===== src/rtl/calc_pkg.sv =====
// Shared code points and sequencer state encoding for the calc block.
package calc_pkg;

  typedef logic [3:0] cmd_t;

  localparam cmd_t CMD_ADD  = 4'd10;
  localparam cmd_t CMD_SUB  = 4'd11;
  localparam cmd_t CMD_MUL  = 4'd12;
  localparam cmd_t CMD_IDLE = 4'd13;
  localparam cmd_t CMD_EQ   = 4'd14;
  localparam cmd_t CMD_BS   = 4'd15;

  typedef logic [1:0] status_t;

  localparam status_t ST_ERR   = 2'b00;
  localparam status_t ST_BUSY  = 2'b01;
  localparam status_t ST_READY = 2'b10;

  typedef enum logic [1:0] {
    S_RST,
    S_IDLE,
    S_ISSUE,
    S_WAIT
  } seq_state_t;

endpackage


===== src/rtl/cmd_fifo.sv =====
// Circular key FIFO with synchronous flush; pointers wrap naturally at DEPTH.
module cmd_fifo #(
  parameter int unsigned DEPTH = 8,
  parameter int unsigned WIDTH = 4
) (
  input  logic                     clock,
  input  logic                     reset,
  input  logic                     push,
  input  logic                     pop,
  input  logic                     flush,
  input  logic [WIDTH-1:0]         data_in,
  output logic [WIDTH-1:0]         data_out,
  output logic                     full,
  output logic                     empty,
  output logic [$clog2(DEPTH):0]   fill
);

  localparam int unsigned AW = $clog2(DEPTH);
  localparam int unsigned FW = AW + 1;

  logic [WIDTH-1:0] mem [DEPTH];
  logic [AW-1:0]    wr_ptr;
  logic [AW-1:0]    rd_ptr;
  logic             do_push;
  logic             do_pop;

  assign full     = (fill == FW'(DEPTH));
  assign empty    = (fill == '0);
  assign do_push  = push && !full && !flush;
  assign do_pop   = pop && !empty && !flush;
  assign data_out = mem[rd_ptr];

  always_ff @(posedge clock or negedge reset) begin
    if (!reset) begin
      wr_ptr <= '0;
      rd_ptr <= '0;
      fill   <= '0;
    end else if (flush) begin
      wr_ptr <= '0;
      rd_ptr <= '0;
      fill   <= '0;
    end else begin
      if (do_push) wr_ptr <= wr_ptr + AW'(1);
      if (do_pop)  rd_ptr <= rd_ptr + AW'(1);
      unique case ({do_push, do_pop})
        2'b10:   fill <= fill + FW'(1);
        2'b01:   fill <= fill - FW'(1);
        default: fill <= fill;
      endcase
    end
  end

  // Storage needs no reset; occupancy gates every read.
  always_ff @(posedge clock) begin
    if (do_push) mem[wr_ptr] <= data_in;
  end

endmodule


===== src/rtl/calc_cmd_sequencer.sv =====
// Queues keypad events and hands them to calc one at a time under its
// ready/busy handshake; owns calc's reset, error and timeout recovery.
module calc_cmd_sequencer
  import calc_pkg::*;
#(
  parameter int unsigned DEPTH      = 8,
  parameter int unsigned RST_CYCLES = 2,
  parameter int unsigned TIMEOUT    = 1024
) (
  input  logic                   clock,
  input  logic                   reset,
  input  logic                   key_valid,
  input  logic [3:0]             key_code,
  output logic                   key_ready,
  input  logic [1:0]             status,
  output logic [3:0]             cmd,
  output logic                   calc_rst,
  output logic [$clog2(DEPTH):0] fill,
  output logic                   err_flag,
  output logic                   tmo_flag
);

  localparam int unsigned RCW = $clog2(RST_CYCLES + 1);
  localparam int unsigned TCW = $clog2(TIMEOUT + 1);

  seq_state_t     state_q, state_d;
  logic [RCW-1:0] rst_cnt_q, rst_cnt_d;
  logic [TCW-1:0] tmo_cnt_q, tmo_cnt_d;
  cmd_t           cmd_d;
  logic           err_d, tmo_d;
  logic           pop_c, push_c, flush_c, enter_rst_c;
  logic           full, empty;
  logic [3:0]     head;

  assign key_ready = !full && (state_q != S_RST);
  assign push_c    = key_valid && key_ready && (key_code != CMD_IDLE) && !enter_rst_c;
  assign flush_c   = (state_q == S_RST) || enter_rst_c;

  cmd_fifo #(.DEPTH(DEPTH), .WIDTH(4)) u_fifo (
    .clock    (clock),
    .reset    (reset),
    .push     (push_c),
    .pop      (pop_c),
    .flush    (flush_c),
    .data_in  (key_code),
    .data_out (head),
    .full     (full),
    .empty    (empty),
    .fill     (fill)
  );

  // Next-state logic; error beats timeout beats handshake progress.
  always_comb begin
    state_d     = state_q;
    rst_cnt_d   = rst_cnt_q;
    tmo_cnt_d   = tmo_cnt_q;
    cmd_d       = cmd;
    err_d       = err_flag;
    tmo_d       = tmo_flag;
    pop_c       = 1'b0;
    enter_rst_c = 1'b0;

    unique case (state_q)
      S_RST: begin
        cmd_d = CMD_IDLE;
        if (rst_cnt_q == RCW'(RST_CYCLES - 1)) begin
          state_d   = S_IDLE;
          rst_cnt_d = '0;
        end else begin
          rst_cnt_d = rst_cnt_q + RCW'(1);
        end
      end
      S_IDLE: begin
        cmd_d = CMD_IDLE;
        if (status == ST_READY && !empty) begin
          state_d   = S_ISSUE;
          cmd_d     = head;
          tmo_cnt_d = '0;
        end
      end
      S_ISSUE: begin
        if (tmo_cnt_q == TCW'(TIMEOUT - 1)) begin
          tmo_d       = 1'b1;
          enter_rst_c = 1'b1;
        end else if (status == ST_BUSY) begin
          pop_c     = 1'b1;
          state_d   = S_WAIT;
          tmo_cnt_d = '0;
        end else begin
          tmo_cnt_d = tmo_cnt_q + TCW'(1);
        end
      end
      S_WAIT: begin
        if (tmo_cnt_q == TCW'(TIMEOUT - 1)) begin
          tmo_d       = 1'b1;
          enter_rst_c = 1'b1;
        end else if (status == ST_READY) begin
          state_d = S_IDLE;
          cmd_d   = CMD_IDLE;
        end else begin
          tmo_cnt_d = tmo_cnt_q + TCW'(1);
        end
      end
    endcase

    if (state_q != S_RST && status == ST_ERR) begin
      err_d       = 1'b1;
      tmo_d       = tmo_flag;
      pop_c       = 1'b0;
      enter_rst_c = 1'b1;
    end

    if (enter_rst_c) begin
      state_d   = S_RST;
      rst_cnt_d = '0;
      cmd_d     = CMD_IDLE;
    end
  end

  always_ff @(posedge clock or negedge reset) begin
    if (!reset) begin
      state_q   <= S_RST;
      rst_cnt_q <= '0;
      tmo_cnt_q <= '0;
      cmd       <= CMD_IDLE;
      calc_rst  <= 1'b1;
      err_flag  <= 1'b0;
      tmo_flag  <= 1'b0;
    end else begin
      state_q   <= state_d;
      rst_cnt_q <= rst_cnt_d;
      tmo_cnt_q <= tmo_cnt_d;
      cmd       <= cmd_d;
      calc_rst  <= (state_d == S_RST);
      err_flag  <= err_d;
      tmo_flag  <= tmo_d;
    end
  end

endmodule

===== config.mk =====
export PLATFORM = ihp-sg13g2
export DESIGN_NAME = calc_cmd_sequencer
export DESIGN_NICKNAME = d
export VERILOG_FILES = /design/src/rtl/calc_pkg.sv /design/src/rtl/cmd_fifo.sv /design/src/rtl/calc_cmd_sequencer.sv
export SDC_FILE = /design/constraint.sdc
export NUM_CORES = 1
export LEC_CHECK = 0
export ABC_CLOCK_PERIOD_IN_PS = 3600
export BUFFER_PORTS_ARGS = -buffer_cell sg13g2_buf_2
export CORE_ASPECT_RATIO = 2
export CORE_MARGIN = 18
export CORE_UTILIZATION = 64
export DETAILED_ROUTE_END_ITERATION = 12
export MAX_ROUTING_LAYER = Metal4
export PLACE_DENSITY = 0.94
export SETUP_SLACK_MARGIN = 0.4
export SYNTH_ARGS = -nofsm -noshare
export SYNTH_HDL_FRONTEND = slang
export SYNTH_SLANG_ARGS = --single-unit

===== constraint.sdc =====
create_clock -name clock -period 3.6 [get_ports clock]
set_input_delay 0.18 -clock clock [delete_from_list [all_inputs] [get_ports clock]]
set_output_delay 0.18 -clock clock [all_outputs]
set_load 0.03 [all_outputs]

### Word-level counts from Yosys, hierarchy flattened

Memories as Yosys holds them, arrays and structs flattened.
Index checks and enable logic that the tools add are counted.

| cells by class | value |
|---|---|
| $add $sub $neg | 6 |
| multipliers | 0 |
| div/mod/pow operators | 0 |
| $lt $le $gt $ge | 0 |
| equal/unequal tests | 17 |
| shift-type cells | 0 |
| muxes and demuxes | 37 |
| bitwise gates (word level) | 1 |
| reduce and logical (&&, ||, !) cells | 30 |

Operators by type and width:

| operator | count |
|---|---|
| $mux 11 | 5 |
| $pmux 11 s3 | 1 |
| $mux 2 | 10 |
| $mux 4 | 5 |
| $mux 3 | 4 |
| $pmux 4 s3 | 1 |
| $add 11x1->11 const B | 1 |
| $eq 11x10->1 const B | 1 |
| $logic_and 1x1->1 | 10 |
| $mux 1 | 9 |
| $eq 2x1->1 const B | 4 |
| $eq 2x2->1 const B | 4 |
| $ne 2x2->1 const B | 4 |
| $pmux 2 s4 | 1 |
| $pmux 4 s2 | 1 |
| $reduce_bool 2->1 | 4 |
| $add 3x1->3 const B | 2 |
| $logic_not 2->1 | 3 |
| $ne 3x3->1 const B | 2 |
| $reduce_and 3->1 | 2 |
| $reduce_bool 3->1 | 2 |
| $reduce_and 5->1 | 1 |
| $add 4x1->4 const B | 1 |
| $eq 4x4->1 const B | 1 |
| 9 further kinds | 12 |

| word-level totals | value |
|---|---|
| bits in registers | 32 |
| bits in latches | 0 |
| memory bits (writable) | 32 |
| bits in read-only memories | 0 |
| input bits | 9 |
| output and inout port bits | 12 |
| word-level logic and storage cells | 102 |
| memories | 1 |

Memory list:

| name | depth | width | rd ports | clocked after Yosys merged registers in | wr ports | line | RTL |
|---|---|---|---|---|---|---|---|
| u_fifo.mem | 8 | 4 | 1 | 0 | 1 | cmd_fifo.sv:21 | `logic [WIDTH-1:0] mem [DEPTH];` |

### Longest topological paths before layout

Gate-level depths: netlist of the first run.

| depth | value |
|---|---|
| depth after elaboration | 11 |
| mapped depth | 8 |

### Cells and area by module

A second synthesis of the first run with hierarchy kept.

| unflattened totals | value |
|---|---|
| cell total of the unflattened synthesis | 306 |
| area total of the unflattened synthesis | 6,002.0 sq um |

Modules (own cells, without submodules):

| module | instances | cells an instance | area an instance (sq um) |
|---|---|---|---|
| cmd_fifo | 1 | 173 | 3,888.2 |
| calc_cmd_sequencer | 1 | 133 | 2,113.7 |

### Worst setup path before layout of the first run

OpenSTA, ideal clock, no wires.

| path | value |
|---|---|
| kind | register to register |
| start | reg u_fifo.fill[0] |
| end | mem u_fifo.mem[3][0] |
| library setup time | 0.118 ns |
| arrival | 1.345 ns |
| required time | 3.482 ns |
| setup slack | 2.137 ns |
| cell stages (with the launch flop) | 7 |
| clock period less this slack | 1.463 ns |
| path through | dfrbpq_1 nor3_1 a21oi_2 nand3_1 nor2_2 nand4_1 mux2_1 |

| between the ends | value |
|---|---|
| word-level cells in the longest chain between the ends | 10 |

Ends and longest elaborated chain:

| element | line | RTL |
|---|---|---|
| start: declaration | cmd_fifo.sv:15 | `output logic [$clog2(DEPTH):0] fill` |
| start signal: assignment | cmd_fifo.sv:46 | `2'b10: fill <= fill + FW'(1);` |
| start signal: assignment | cmd_fifo.sv:47 | `2'b01: fill <= fill - FW'(1);` |
| start signal: assignment | cmd_fifo.sv:48 | `default: fill <= fill;` |
| $eq 4x4->1 | cmd_fifo.sv:27 | `assign full = (fill == FW'(DEPTH));` |
| $logic_not 1->1 | calc_cmd_sequencer.sv:35 | `assign key_ready = !full && (state_q != S_RST);` |
| $logic_and 1x1->1 | calc_cmd_sequencer.sv:35 |  |
| via key_ready | calc_cmd_sequencer.sv:14 | `output logic key_ready,` |
| $logic_and 1x1->1 (3 in a row) | calc_cmd_sequencer.sv:36 | `assign push_c = key_valid && key_ready && (key_code != CMD_IDLE) && !enter_rst_c;` |
| $logic_and 1x1->1 (2 in a row) | cmd_fifo.sv:29 | `assign do_push = push && !full && !flush;` |
| $mux 1 | cmd_fifo.sv:55 | `if (do_push) mem[wr_ptr] <= data_in;` |
| $mux 1 (implied by the code) | cmd_fifo.sv:55 |  |
| end: declaration | cmd_fifo.sv:21 |  |

The timed path passes the listed nets, and every way through them passes these cells.

### Final worst setup path of the first run

| path | value |
|---|---|
| start | reg tmo_cnt_q[0] |
| end | reg tmo_cnt_q[5] |

| between the ends | value |
|---|---|
| word-level cells in the longest chain between the ends | 4 |
| elaborated cells between the ends (all ways) | 10 |

Ends and longest elaborated chain:

| element | line | RTL |
|---|---|---|
| start: declaration | calc_cmd_sequencer.sv:28 | `logic [TCW-1:0] tmo_cnt_q, tmo_cnt_d;` |
| start signal: assignment | calc_cmd_sequencer.sv:132 | `tmo_cnt_q <= tmo_cnt_d;` |
| $add 11x1->11 | calc_cmd_sequencer.sv:90, calc_cmd_sequencer.sv:101 |  |
| $mux 11, on equally long branches | calc_cmd_sequencer.sv:97, calc_cmd_sequencer.sv:85 |  |
| $mux 11, on equally long branches | calc_cmd_sequencer.sv:94, calc_cmd_sequencer.sv:82 |  |
| $pmux 11 s3 | calc_cmd_sequencer.sv:63 | `unique case (state_q)` |

Several ways; a longest one is shown, not always the timed one. The select of a mux whose other input is x is not followed.
A chain may end at the register's enable or synchronous reset.

==> impl_metrics.toml, run 1 <==
[setup_path]
worstReg2RegStart = "tmo_cnt_q[0]$_DFFE_PN0P_"
worst_ep_required_time_ns = 3.80
crit_chain = "and4_2 > and4_1 > buf_1 > a21oi_1 > a21oi_2 > buf_1 > o21ai_1 > o21ai_1"
critPathMaxFanout = 8
reg2reg_slack_ns = 1.89
regToRegEndpoint = "tmo_cnt_q[5]$_DFFE_PN0P_"
critPathLaunch = "tmo_cnt_q[0]$_DFFE_PN0P_"
cp_slowest_cell = "dfrbpq_1"
worstSetupPathType = "flip-flop to flip-flop"
end_kind = "flip-flop"
max_stage_delay_ns = 0.24
critPathArrivalTime_ns = 1.90
reg2reg_depth = 8
worst_setup_path_start_kind = "flip-flop"

[routing]
vias_per_cell = 6.50
routed_wl_um = 9980
ant_nets = 0
drt-initial-drc-count = 235
routedWlPerCell_um = 27.2
drc = 0
drtPass1Iterations = 4
vias = 2384

[yosys]
ys_ff_latch = 64
synth_cells = 294
yosys.area_share.simple_pct = 15.8
synth_mux_area_share_pct = 16.1
yosys_most_used_dff = "dfrbpq_1"
synth_comb_area_leader = "multiplexers"
ys_seq_area_share_pct = 53.6
synth_xor_area_share_pct = 1.98
ys_warn_count = 1
netlist_area_um2 = 5850
synth_cell_type_count = 37
synth_compound_area_share_pct = 8.89
synth.avg_cell_area_um2 = 19.9

[die]
fp.coreArea_um2 = 8890
die_h_um = 171
initial_utilization_pct = 65.8
taps = 0
die_w_um = 104
rows = 35
die-area_um2 = 17700
io_pins = 21

[cts]
numCtsBuffers = 17
cts_root_buffer = "buf_4"
cts_tree = "built"
htreeDepth = 4
clockBufferDepth = 2
clk_latency_ns = 0.33
cts_resized = 0
path_clk_slew_ns = 0.03
clkSinkCount = 64
cts_hold_buf = 0
postCtsSetupRepairBufs = 0

[timing]
drv_slew = 0
tns_ns = 0
setup_violations = 0
fmax_mhz = 586
drv_fanout = 1
fin_worst_skew_ns = 0.00621
tightest_slew_ns = 0.520
period_needed_ns = 1.71
grt_setup_unrepaired = "no"
relSlewSlack_pct = 79.3
post-route-period-util_pct = 47.4
layout_setup_ws_ns = 1.89
hold_viol_final = 0

[final_layout]
layout-drive-gt1-share_pct = 13.6
final_common_cell = "dfrbpq_1"
fin_util_pct = 74.8
nNetsFinal = 378
final_cell_mix = "dfrbpq_1, mux2_1, tiehi, o21ai_1, buf_2"
fin_area_um2 = 6650
area_growth_pct = 13.6
diodes = 0

[global_route]
grt_pass1_wl_um = 15900
antenna_found_initial = 0
grt_overflow = 0
grt_usage_pct = 11.9
grt_pass1_vias = 2356
grt_max_degree = 17

[worst_hold_path]
hold_class = "input pin to async pin"

[placed_design]
post_dp_cell_area_um2 = 6260
io_buffers = 20
post-place-ws_ns = 1.96
gp_congestion = 0.576
dpl.hpwl_um = 7540

[pwr]
ir_drop_v = 0.00290
leakagePower_nw = 183
p_per_area_nw_per_um2 = 332

[outcome]
status = "finished with violations"
violations = "max-fanout violations"

[job]
maxCapViolCount = 0
routing by layer:
metal,wire (um),up-vias,global-route usage (%)
Metal5,0,-,-
Metal4,672,0,0.532
Metal3,3130,93,8.92
Metal2,6180,1069,27.5
Metal1,-,1222,-
critical path: cells and delay by family (launching register included):
family | cells | cell delay (ns)
and+or+nand+nor | 2 | 0.45
DFF | 1 | 0.24
buffers and inverters | 2 | 0.38
AOI/OAI and AO/OA | 4 | 0.51
cell families after synthesis:
| logic type | count (synthesis) |
|---|---|
| DFF | 64 |
| buffers and inverters | 28 |
| other | 1 |
| muxes | 43 |
| AOI/OAI and AO/OA | 52 |
| xor gates and xnor gates | 8 |
| and+or+nand+nor | 98 |
synthesized netlist by cell type (5+ instances only):
library cell	instances	area share, %
nor2_1	17	2.1
mux4_1	8	5.2
a22oi_1	5	0.93
nand2_1	14	1.7
a21oi_1	13	2.0
mux2_1	35	11
nor3_1	5	0.77
nand2b_1	9	1.4
nor2b_1	6	0.93
o21ai_1	26	4.0
dfrbpq_1	64	54
nor4_1	5	0.93
nand3_1	11	1.7
and2_1	6	0.93
or2_1	5	0.77
xor2_1	5	1.2
inv_1	17	1.6
nand4_1	6	1.1
state kept, by name, summed over array words and instances (netlist names), 2 cells and up:
signal and cells:
u_fifo.mem 32, tmo_cnt_q 11, cmd 4, u_fifo.fill 4
u_fifo.rd_ptr 3, u_fifo.wr_ptr 3, rst_cnt_q 2, state_q 2
through the flow:
step           hold WS, ns  total power [mW]  instances
4_1_cts             0.0560              2.21        367
3_5_place_dp         0.280              1.68        350
3_3_place_gp         0.282              1.66        350
2_1_floorplan        0.262              1.57        325
5_1_grt             0.0475              2.30        367
6_report            0.0627              2.21        367
worst max path at each step:
stage               cells past startpoint                    endpoint
floorplan                               6  u_fifo.mem[3][0]$_DFFE_PP_
global placement                        8    tmo_cnt_q[3]$_DFFE_PN0P_
detailed placement                      8    tmo_cnt_q[2]$_DFFE_PN0P_
CTS                                     8    tmo_cnt_q[5]$_DFFE_PN0P_
global route                            8    tmo_cnt_q[5]$_DFFE_PN0P_
finish                                  8    tmo_cnt_q[5]$_DFFE_PN0P_
cell type report:
type / count / area (um^2)
Clock buffer: 17 / 392
Fill cell: 361 / 2240
Inverter: 17 / 92.5
Multi-Input combinational cell: 201 / 2500
Sequential cell: 64 / 3140
Tie cell: 32 / 232
Timing Repair Buffer: 36 / 298
report_power, final:
group / internal [mW] / switching [mW]
sequential: 1.17 / 0.0826
clock: 0.334 / 0.188
combinational: 0.199 / 0.232
total: 1.70 / 0.503
Note: power is estimated with default switching activity, not from simulation.
==> inputs of run 2 (changes only) <==
--- a/config.mk
+++ b/config.mk
@@ -5,14 +5,14 @@
 export SDC_FILE = /design/constraint.sdc
 export NUM_CORES = 1
 export LEC_CHECK = 0
-export ABC_CLOCK_PERIOD_IN_PS = 3600
+export ABC_CLOCK_PERIOD_IN_PS = 1400
 export BUFFER_PORTS_ARGS = -buffer_cell sg13g2_buf_2
 export CORE_ASPECT_RATIO = 2
 export CORE_MARGIN = 18
-export CORE_UTILIZATION = 64
+export CORE_UTILIZATION = 54
 export DETAILED_ROUTE_END_ITERATION = 12
 export MAX_ROUTING_LAYER = Metal4
-export PLACE_DENSITY = 0.94
+export PLACE_DENSITY = 0.85
 export SETUP_SLACK_MARGIN = 0.4
 export SYNTH_ARGS = -nofsm -noshare
 export SYNTH_HDL_FRONTEND = slang
==> constraint.sdc (replaced) <==
create_clock -name clock -period 1.4 [get_ports clock]
set_input_delay 0.07 -clock clock [delete_from_list [all_inputs] [get_ports clock]]
set_output_delay 0.07 -clock clock [all_outputs]
set_load 0.03 [all_outputs]
==> run 2 against run 1 <==
The flow still finishes with violations (max-fanout violations). Final area increased by 18%. Combinational power increased to 3.5 times the previous value. Register-to-register slack got worse by 1.9 ns. Fmax increased by 25%. Worst setup slack got worse by 1.9 ns. Critical path type unchanged. Hold slack improved by 0.072 ns. Clock skew increased by 0.0032 ns. Clock power increased to 4.8 times the previous value. Total power increased to 3.3 times the previous value. Sequential share of layout area decreased by 6.9 points. Global-route usage increased by 0.73 points.
==> impl_metrics.toml, run 2 (same netlist as run 1, synthesis figures left out) <==
[die]
die_h_um = 183
io_pins = 21
die-area_um2 = 20100
taps = 0
die_w_um = 110
rows = 38
fp.coreArea_um2 = 10500
initial_utilization_pct = 55.9

[final_layout]
nNetsFinal = 427
fin_util_pct = 74.7
final_cell_mix = "dfrbpq_1, buf_1, mux2_1, tiehi, buf_2"
top_regs = "u_fifo.mem (32), tmo_cnt_q (11)"
area_growth_pct = 33.8
final_common_cell = "dfrbpq_1"
regMostFlops = "u_fifo.mem"
layout-drive-gt1-share_pct = 24.4
diodes = 0
largest_register_ffs = 32

[timing]
tns_ns = 0
fmax_mhz = 732
relSlewSlack_pct = 87.0
tightest_slew_ns = 0.326
drv_slew = 0
hold_viol_final = 0
drv_fanout = 1
period_needed_ns = 1.37
fin_worst_skew_ns = 0.00938
post-route-period-util_pct = 97.5
setup_violations = 0
grt_setup_unrepaired = "yes"

[routing]
drtPass1Iterations = 4
routed_wl_um = 12800
drt-initial-drc-count = 280
vias_per_cell = 6.66
vias = 2869
ant_nets = 0
routedWlPerCell_um = 29.7
drc = 0

[cts]
clk_latency_ns = 0.29
path_clk_slew_ns = 0.03
cts_tree = "built"
numCtsBuffers = 17
clockBufferDepth = 2
cts_root_buffer = "buf_8"
clkSinkCount = 64
htreeDepth = 4

[placed_design]
dpl.hpwl_um = 8100
io_buffers = 20
gp_congestion = 0.572

[worst_hold_path]
hold_depth = 4
hold_end = "state_q[1]$_DFF_PN0_"
min_from = "status[0]"
hold_class = "input pin to flip-flop"

[setup_path]
worstReg2RegStart = "tmo_cnt_q[3]$_DFFE_PN0P_"
reg2reg_depth = 7
worst_setup_path_start_kind = "flip-flop"
regToRegEndpoint = "u_fifo.fill[2]$_DFFE_PN0P_"
reg2reg_slack_ns = 0.03
critPathMaxFanout = 6
worstSetupPathType = "flip-flop to flip-flop"
critPathArrivalTime_ns = 1.54
end_kind = "flip-flop"
worst_ep_required_time_ns = 1.57

[global_route]
grt_max_degree = 17
antenna_found_initial = 0
grt_pass1_wl_um = 19500
grt_usage_pct = 12.7
grt_pass1_vias = 2772
grt_overflow = 0

[outcome]
violations = "max-fanout violations"
status = "finished with violations"

[job]
maxCapViolCount = 0

[pwr]
p_per_area_nw_per_um2 = 928
leakagePower_nw = 238
ir_drop_v = 0.00717
run 2: cell count changes in the layout (fill, tap and decap cells not counted), moves of 5 or more:
cell,before,now
buf_1,16,53
buf_16,0,16
buf_2,20,29
dfrbpq_1,64,56
dfrbpq_2,0,8
buf_4,1,6
buf_8,16,11
run 2: metrics by stage:
stage | power, mW | cell area (um^2) | cells | setup WS (ns) | hold slack, ns
final | 7.27 | 7830 | 431 | 0.0346 | 0.134
after global routing | 7.53 | 7830 | 431 | -0.0455 | 0.136
after CTS | 7.09 | 7700 | 424 | 0.0867 | 0.118
after detailed placement | 4.42 | 6440 | 366 | -0.0356 | 0.273
after global placement | 4.37 | 6440 | 366 | -0.0141 | 0.270
after floorplan | 4.07 | 6160 | 325 | 0.0748 | 0.167
run 2: metal layers:
layer / vias up / global-route usage, % / wire [um]
Metal5: - / - / 0
Metal3: 161 / 9.82 / 3940
Metal2: 1366 / 28.3 / 7670
Metal1: 1342 / - / -
Metal4: 0 / 0.862 / 1180
run 2: how the worst max path moves through the flow:
stage          cells after the start  slack, ns                       start                         end
6_report                           7       0.03    tmo_cnt_q[3]$_DFFE_PN0P_  u_fifo.fill[2]$_DFFE_PN0P_
5_1_grt                            6      -0.05    tmo_cnt_q[3]$_DFFE_PN0P_  u_fifo.fill[3]$_DFFE_PN0P_
4_1_cts                            7       0.09    tmo_cnt_q[0]$_DFFE_PN0P_  u_fifo.mem[3][1]$_DFFE_PP_
3_5_place_dp                       6      -0.04    tmo_cnt_q[1]$_DFFE_PN0P_  u_fifo.mem[4][0]$_DFFE_PP_
3_3_place_gp                       6      -0.01    tmo_cnt_q[2]$_DFFE_PN0P_  u_fifo.mem[3][0]$_DFFE_PP_
2_1_floorplan                      6       0.07  u_fifo.fill[0]$_DFFE_PN0P_  u_fifo.mem[3][0]$_DFFE_PP_
run 2: cell type report:
cell class	count	area (um^2)
multi-input combinational	201	2600
sequential	64	3150
timing repair buffer	85	894
tie	32	232
clock buffer	32	858
inverter	17	94.3
fill	392	2650
run 2: critical path, stage by stage (launching register included):
cell      delay, ns
dfrbpq_1       0.18
and4_2         0.20
and4_2         0.26
a21oi_2        0.15
buf_1          0.11
nand2_2        0.04
mux2_1         0.17
mux2_1         0.14
run 2: report_power, final:
part	switching (mW)	internal, mW
logic	0.793	0.737
clock network	0.692	1.83
registers	0.197	3.03
total	1.68	5.59
run 2: what timing repair did:
item	CTS	global route
pin swaps	20	11
cloned	0	0
resized for setup	20	16
hold endpoints to repair	4	0
hold buffers	2	0
setup endpoints to repair	63	64
setup buffers	24	7
==> inputs of run 3 (changes only) <==
--- a/config.mk
+++ b/config.mk
@@ -7,12 +7,14 @@
 export LEC_CHECK = 0
 export ABC_CLOCK_PERIOD_IN_PS = 1400
 export BUFFER_PORTS_ARGS = -buffer_cell sg13g2_buf_2
+export CELL_PAD_IN_SITES_DETAIL_PLACEMENT = 0
+export CELL_PAD_IN_SITES_GLOBAL_PLACEMENT = 1
 export CORE_ASPECT_RATIO = 2
-export CORE_MARGIN = 18
-export CORE_UTILIZATION = 54
+export CORE_MARGIN = 20
+export CORE_UTILIZATION = 45
 export DETAILED_ROUTE_END_ITERATION = 12
 export MAX_ROUTING_LAYER = Metal4
-export PLACE_DENSITY = 0.85
+export PLACE_DENSITY = 0.84
 export SETUP_SLACK_MARGIN = 0.4
 export SYNTH_ARGS = -nofsm -noshare
 export SYNTH_HDL_FRONTEND = slang
==> run 3 against run 2 <==
The flow still finishes with violations (max-fanout violations). Total power fell by 0.13%. First-iteration DRC count fell by 29%. Combinational power barely moved. Final area rose by 1.5%. Largest cell class unchanged. Largest power group unchanged. Highest routed layer unchanged.
==> impl_metrics.toml, run 3 (same netlist as run 1, synthesis figures left out) <==
[final_layout]
diodes = 0
top_regs = "u_fifo.mem (32), tmo_cnt_q (11)"
area_growth_pct = 35.8
nFillCells = 609
layout-drive-gt1-share_pct = 26.3
largest_register_ffs = 32
nNetsFinal = 441
regMostFlops = "u_fifo.mem"
final_cells = 445
final_common_cell = "buf_1"
fin_area_um2 = 7950
final_cell_mix = "buf_1, dfrbpq_1, mux2_1, buf_2, tiehi"

[routing]
routedWlPerCell_um = 26.7
ant_nets = 0
vias_per_cell = 5.94
drt-initial-drc-count = 200
wl_metal4_um = 708
wl_metal2_um = 7460
dr_wl_metal3_um = 3720
vias = 2645
drtPass1Iterations = 4
drc = 0
routed_wl_um = 11900

[global_route]
grt_pass1_vias = 2588
grt_max_degree = 17
grt_pass1_wl_um = 18000
antenna_found_initial = 0
grt_usage_pct = 9.80
grt_overflow = 0

[die]
die-area_um2 = 24300
taps = 0
rows = 41
die_w_um = 121
initial_utilization_pct = 47.1
die_h_um = 201
io_pins = 21
fp.coreArea_um2 = 12400

[pwr]
leakagePower_nw = 338
fin_total_pwr_mw = 7.26
ir_drop_v = 0.00644
p_per_area_nw_per_um2 = 913

[worst_hold_path]
hold_class = "input pin to flip-flop"
min_from = "status[0]"
hold_depth = 4

[timing]
grt_setup_unrepaired = "yes"
period_needed_ns = 1.31
drv_slew = 0
layout_setup_ws_ns = 0.0932
fmax_mhz = 765
setup_violations = 0
hold_ws_ns = 0.0878
post-route-period-util_pct = 93.3
hold_viol_final = 0
fin_worst_skew_ns = 0.00763
drv_fanout = 1
tightest_slew_ns = 0.303
relSlewSlack_pct = 87.9

[cts]
numCtsBuffers = 17
path_clk_slew_ns = 0.03
htreeDepth = 4
clkSinkCount = 64
cts_tree = "built"
cts_root_buffer = "buf_8"
clk_latency_ns = 0.29
clockBufferDepth = 2

[setup_path]
end_kind = "flip-flop"
worstSetupPathType = "flip-flop to flip-flop"
reg2reg_depth = 7
worst_setup_path_start_kind = "flip-flop"
critPathArrivalTime_ns = 1.48
critPathLaunch = "tmo_cnt_q[0]$_DFFE_PN0P_"
critPathMaxFanout = 6
worst_ep_required_time_ns = 1.57
worstReg2RegStart = "tmo_cnt_q[0]$_DFFE_PN0P_"

[placed_design]
gp_congestion = 0.584
numPlacedInstances = 368
post-place-ws_ns = -0.0416
post_dp_cell_area_um2 = 6450
dpl.hpwl_um = 8550
io_buffers = 20

[outcome]
status = "finished with violations"
violations = "max-fanout violations"

[job]
maxCapViolCount = 0
## run 3: final cells by class
type | instances | area, um^2 | share of cell area (%)
clock buffer | 32 | 858 | 10.8
inverter | 17 | 94.3 | 1.19
multi-input combinational | 201 | 2620 | 33.0
sequential | 64 | 3160 | 39.7
tie | 32 | 232 | 2.92
timing repair buffer | 99 | 989 | 12.4
## run 3: power by group
part | total, mW | internal (mW) | switching (mW)
sequential | 3.20 | 3.03 | 0.174
clock | 2.50 | 1.83 | 0.670
combinational | 1.56 | 0.795 | 0.768
## run 3: final timing paths
check,to,slack (ns)
min reg2reg,err_flag$_DFFE_PN0P_,0.29
min,state_q[1]$_DFF_PN0_,0.09
max in group asynchronous,cmd[3]$_DFFE_PN1P_,1.11
max reg2reg,u_fifo.fill[2]$_DFFE_PN0P_,0.09
min in group asynchronous,u_fifo.fill[3]$_DFFE_PN0P_,0.15
max,u_fifo.fill[2]$_DFFE_PN0P_,0.09
## run 3: timing repair
| action | 4_1_cts | 5_1_grt |
|---|---|---|
| pin swaps | 22 | 16 |
| setup buffers | 29 | 15 |
| endpoints found under the hold margin | 1 | 0 |
| resized for setup | 35 | 8 |
| hold buffers | 1 | 0 |
| setup endpoints to repair | 63 | 64 |
## run 3: metrics by stage
stage	util, %	setup TNS (ns)
2_1_floorplan	-	0
3_3_place_gp	51.9	-0.246
3_5_place_dp	51.9	-0.147
4_1_cts	62.8	0
5_1_grt	64.0	0
6_report	64.0	0
## run 3: critical path: stages, from the launching register on
cell,delay (ns)
dfrbpq_2,0.18
and4_2,0.19
and4_2,0.23
a21oi_2,0.12
buf_2,0.11
nand2_2,0.04
mux2_1,0.17
mux2_1,0.14
## run 3: metal layers
layer   up-vias  global-route usage (%)  share of wire [%]
Metal4        0                   0.177                6.0
Metal2     1194                    21.7                 63
Metal5        -                       -                  0
Metal1     1364                       -                  -
Metal3       87                    8.10                 31
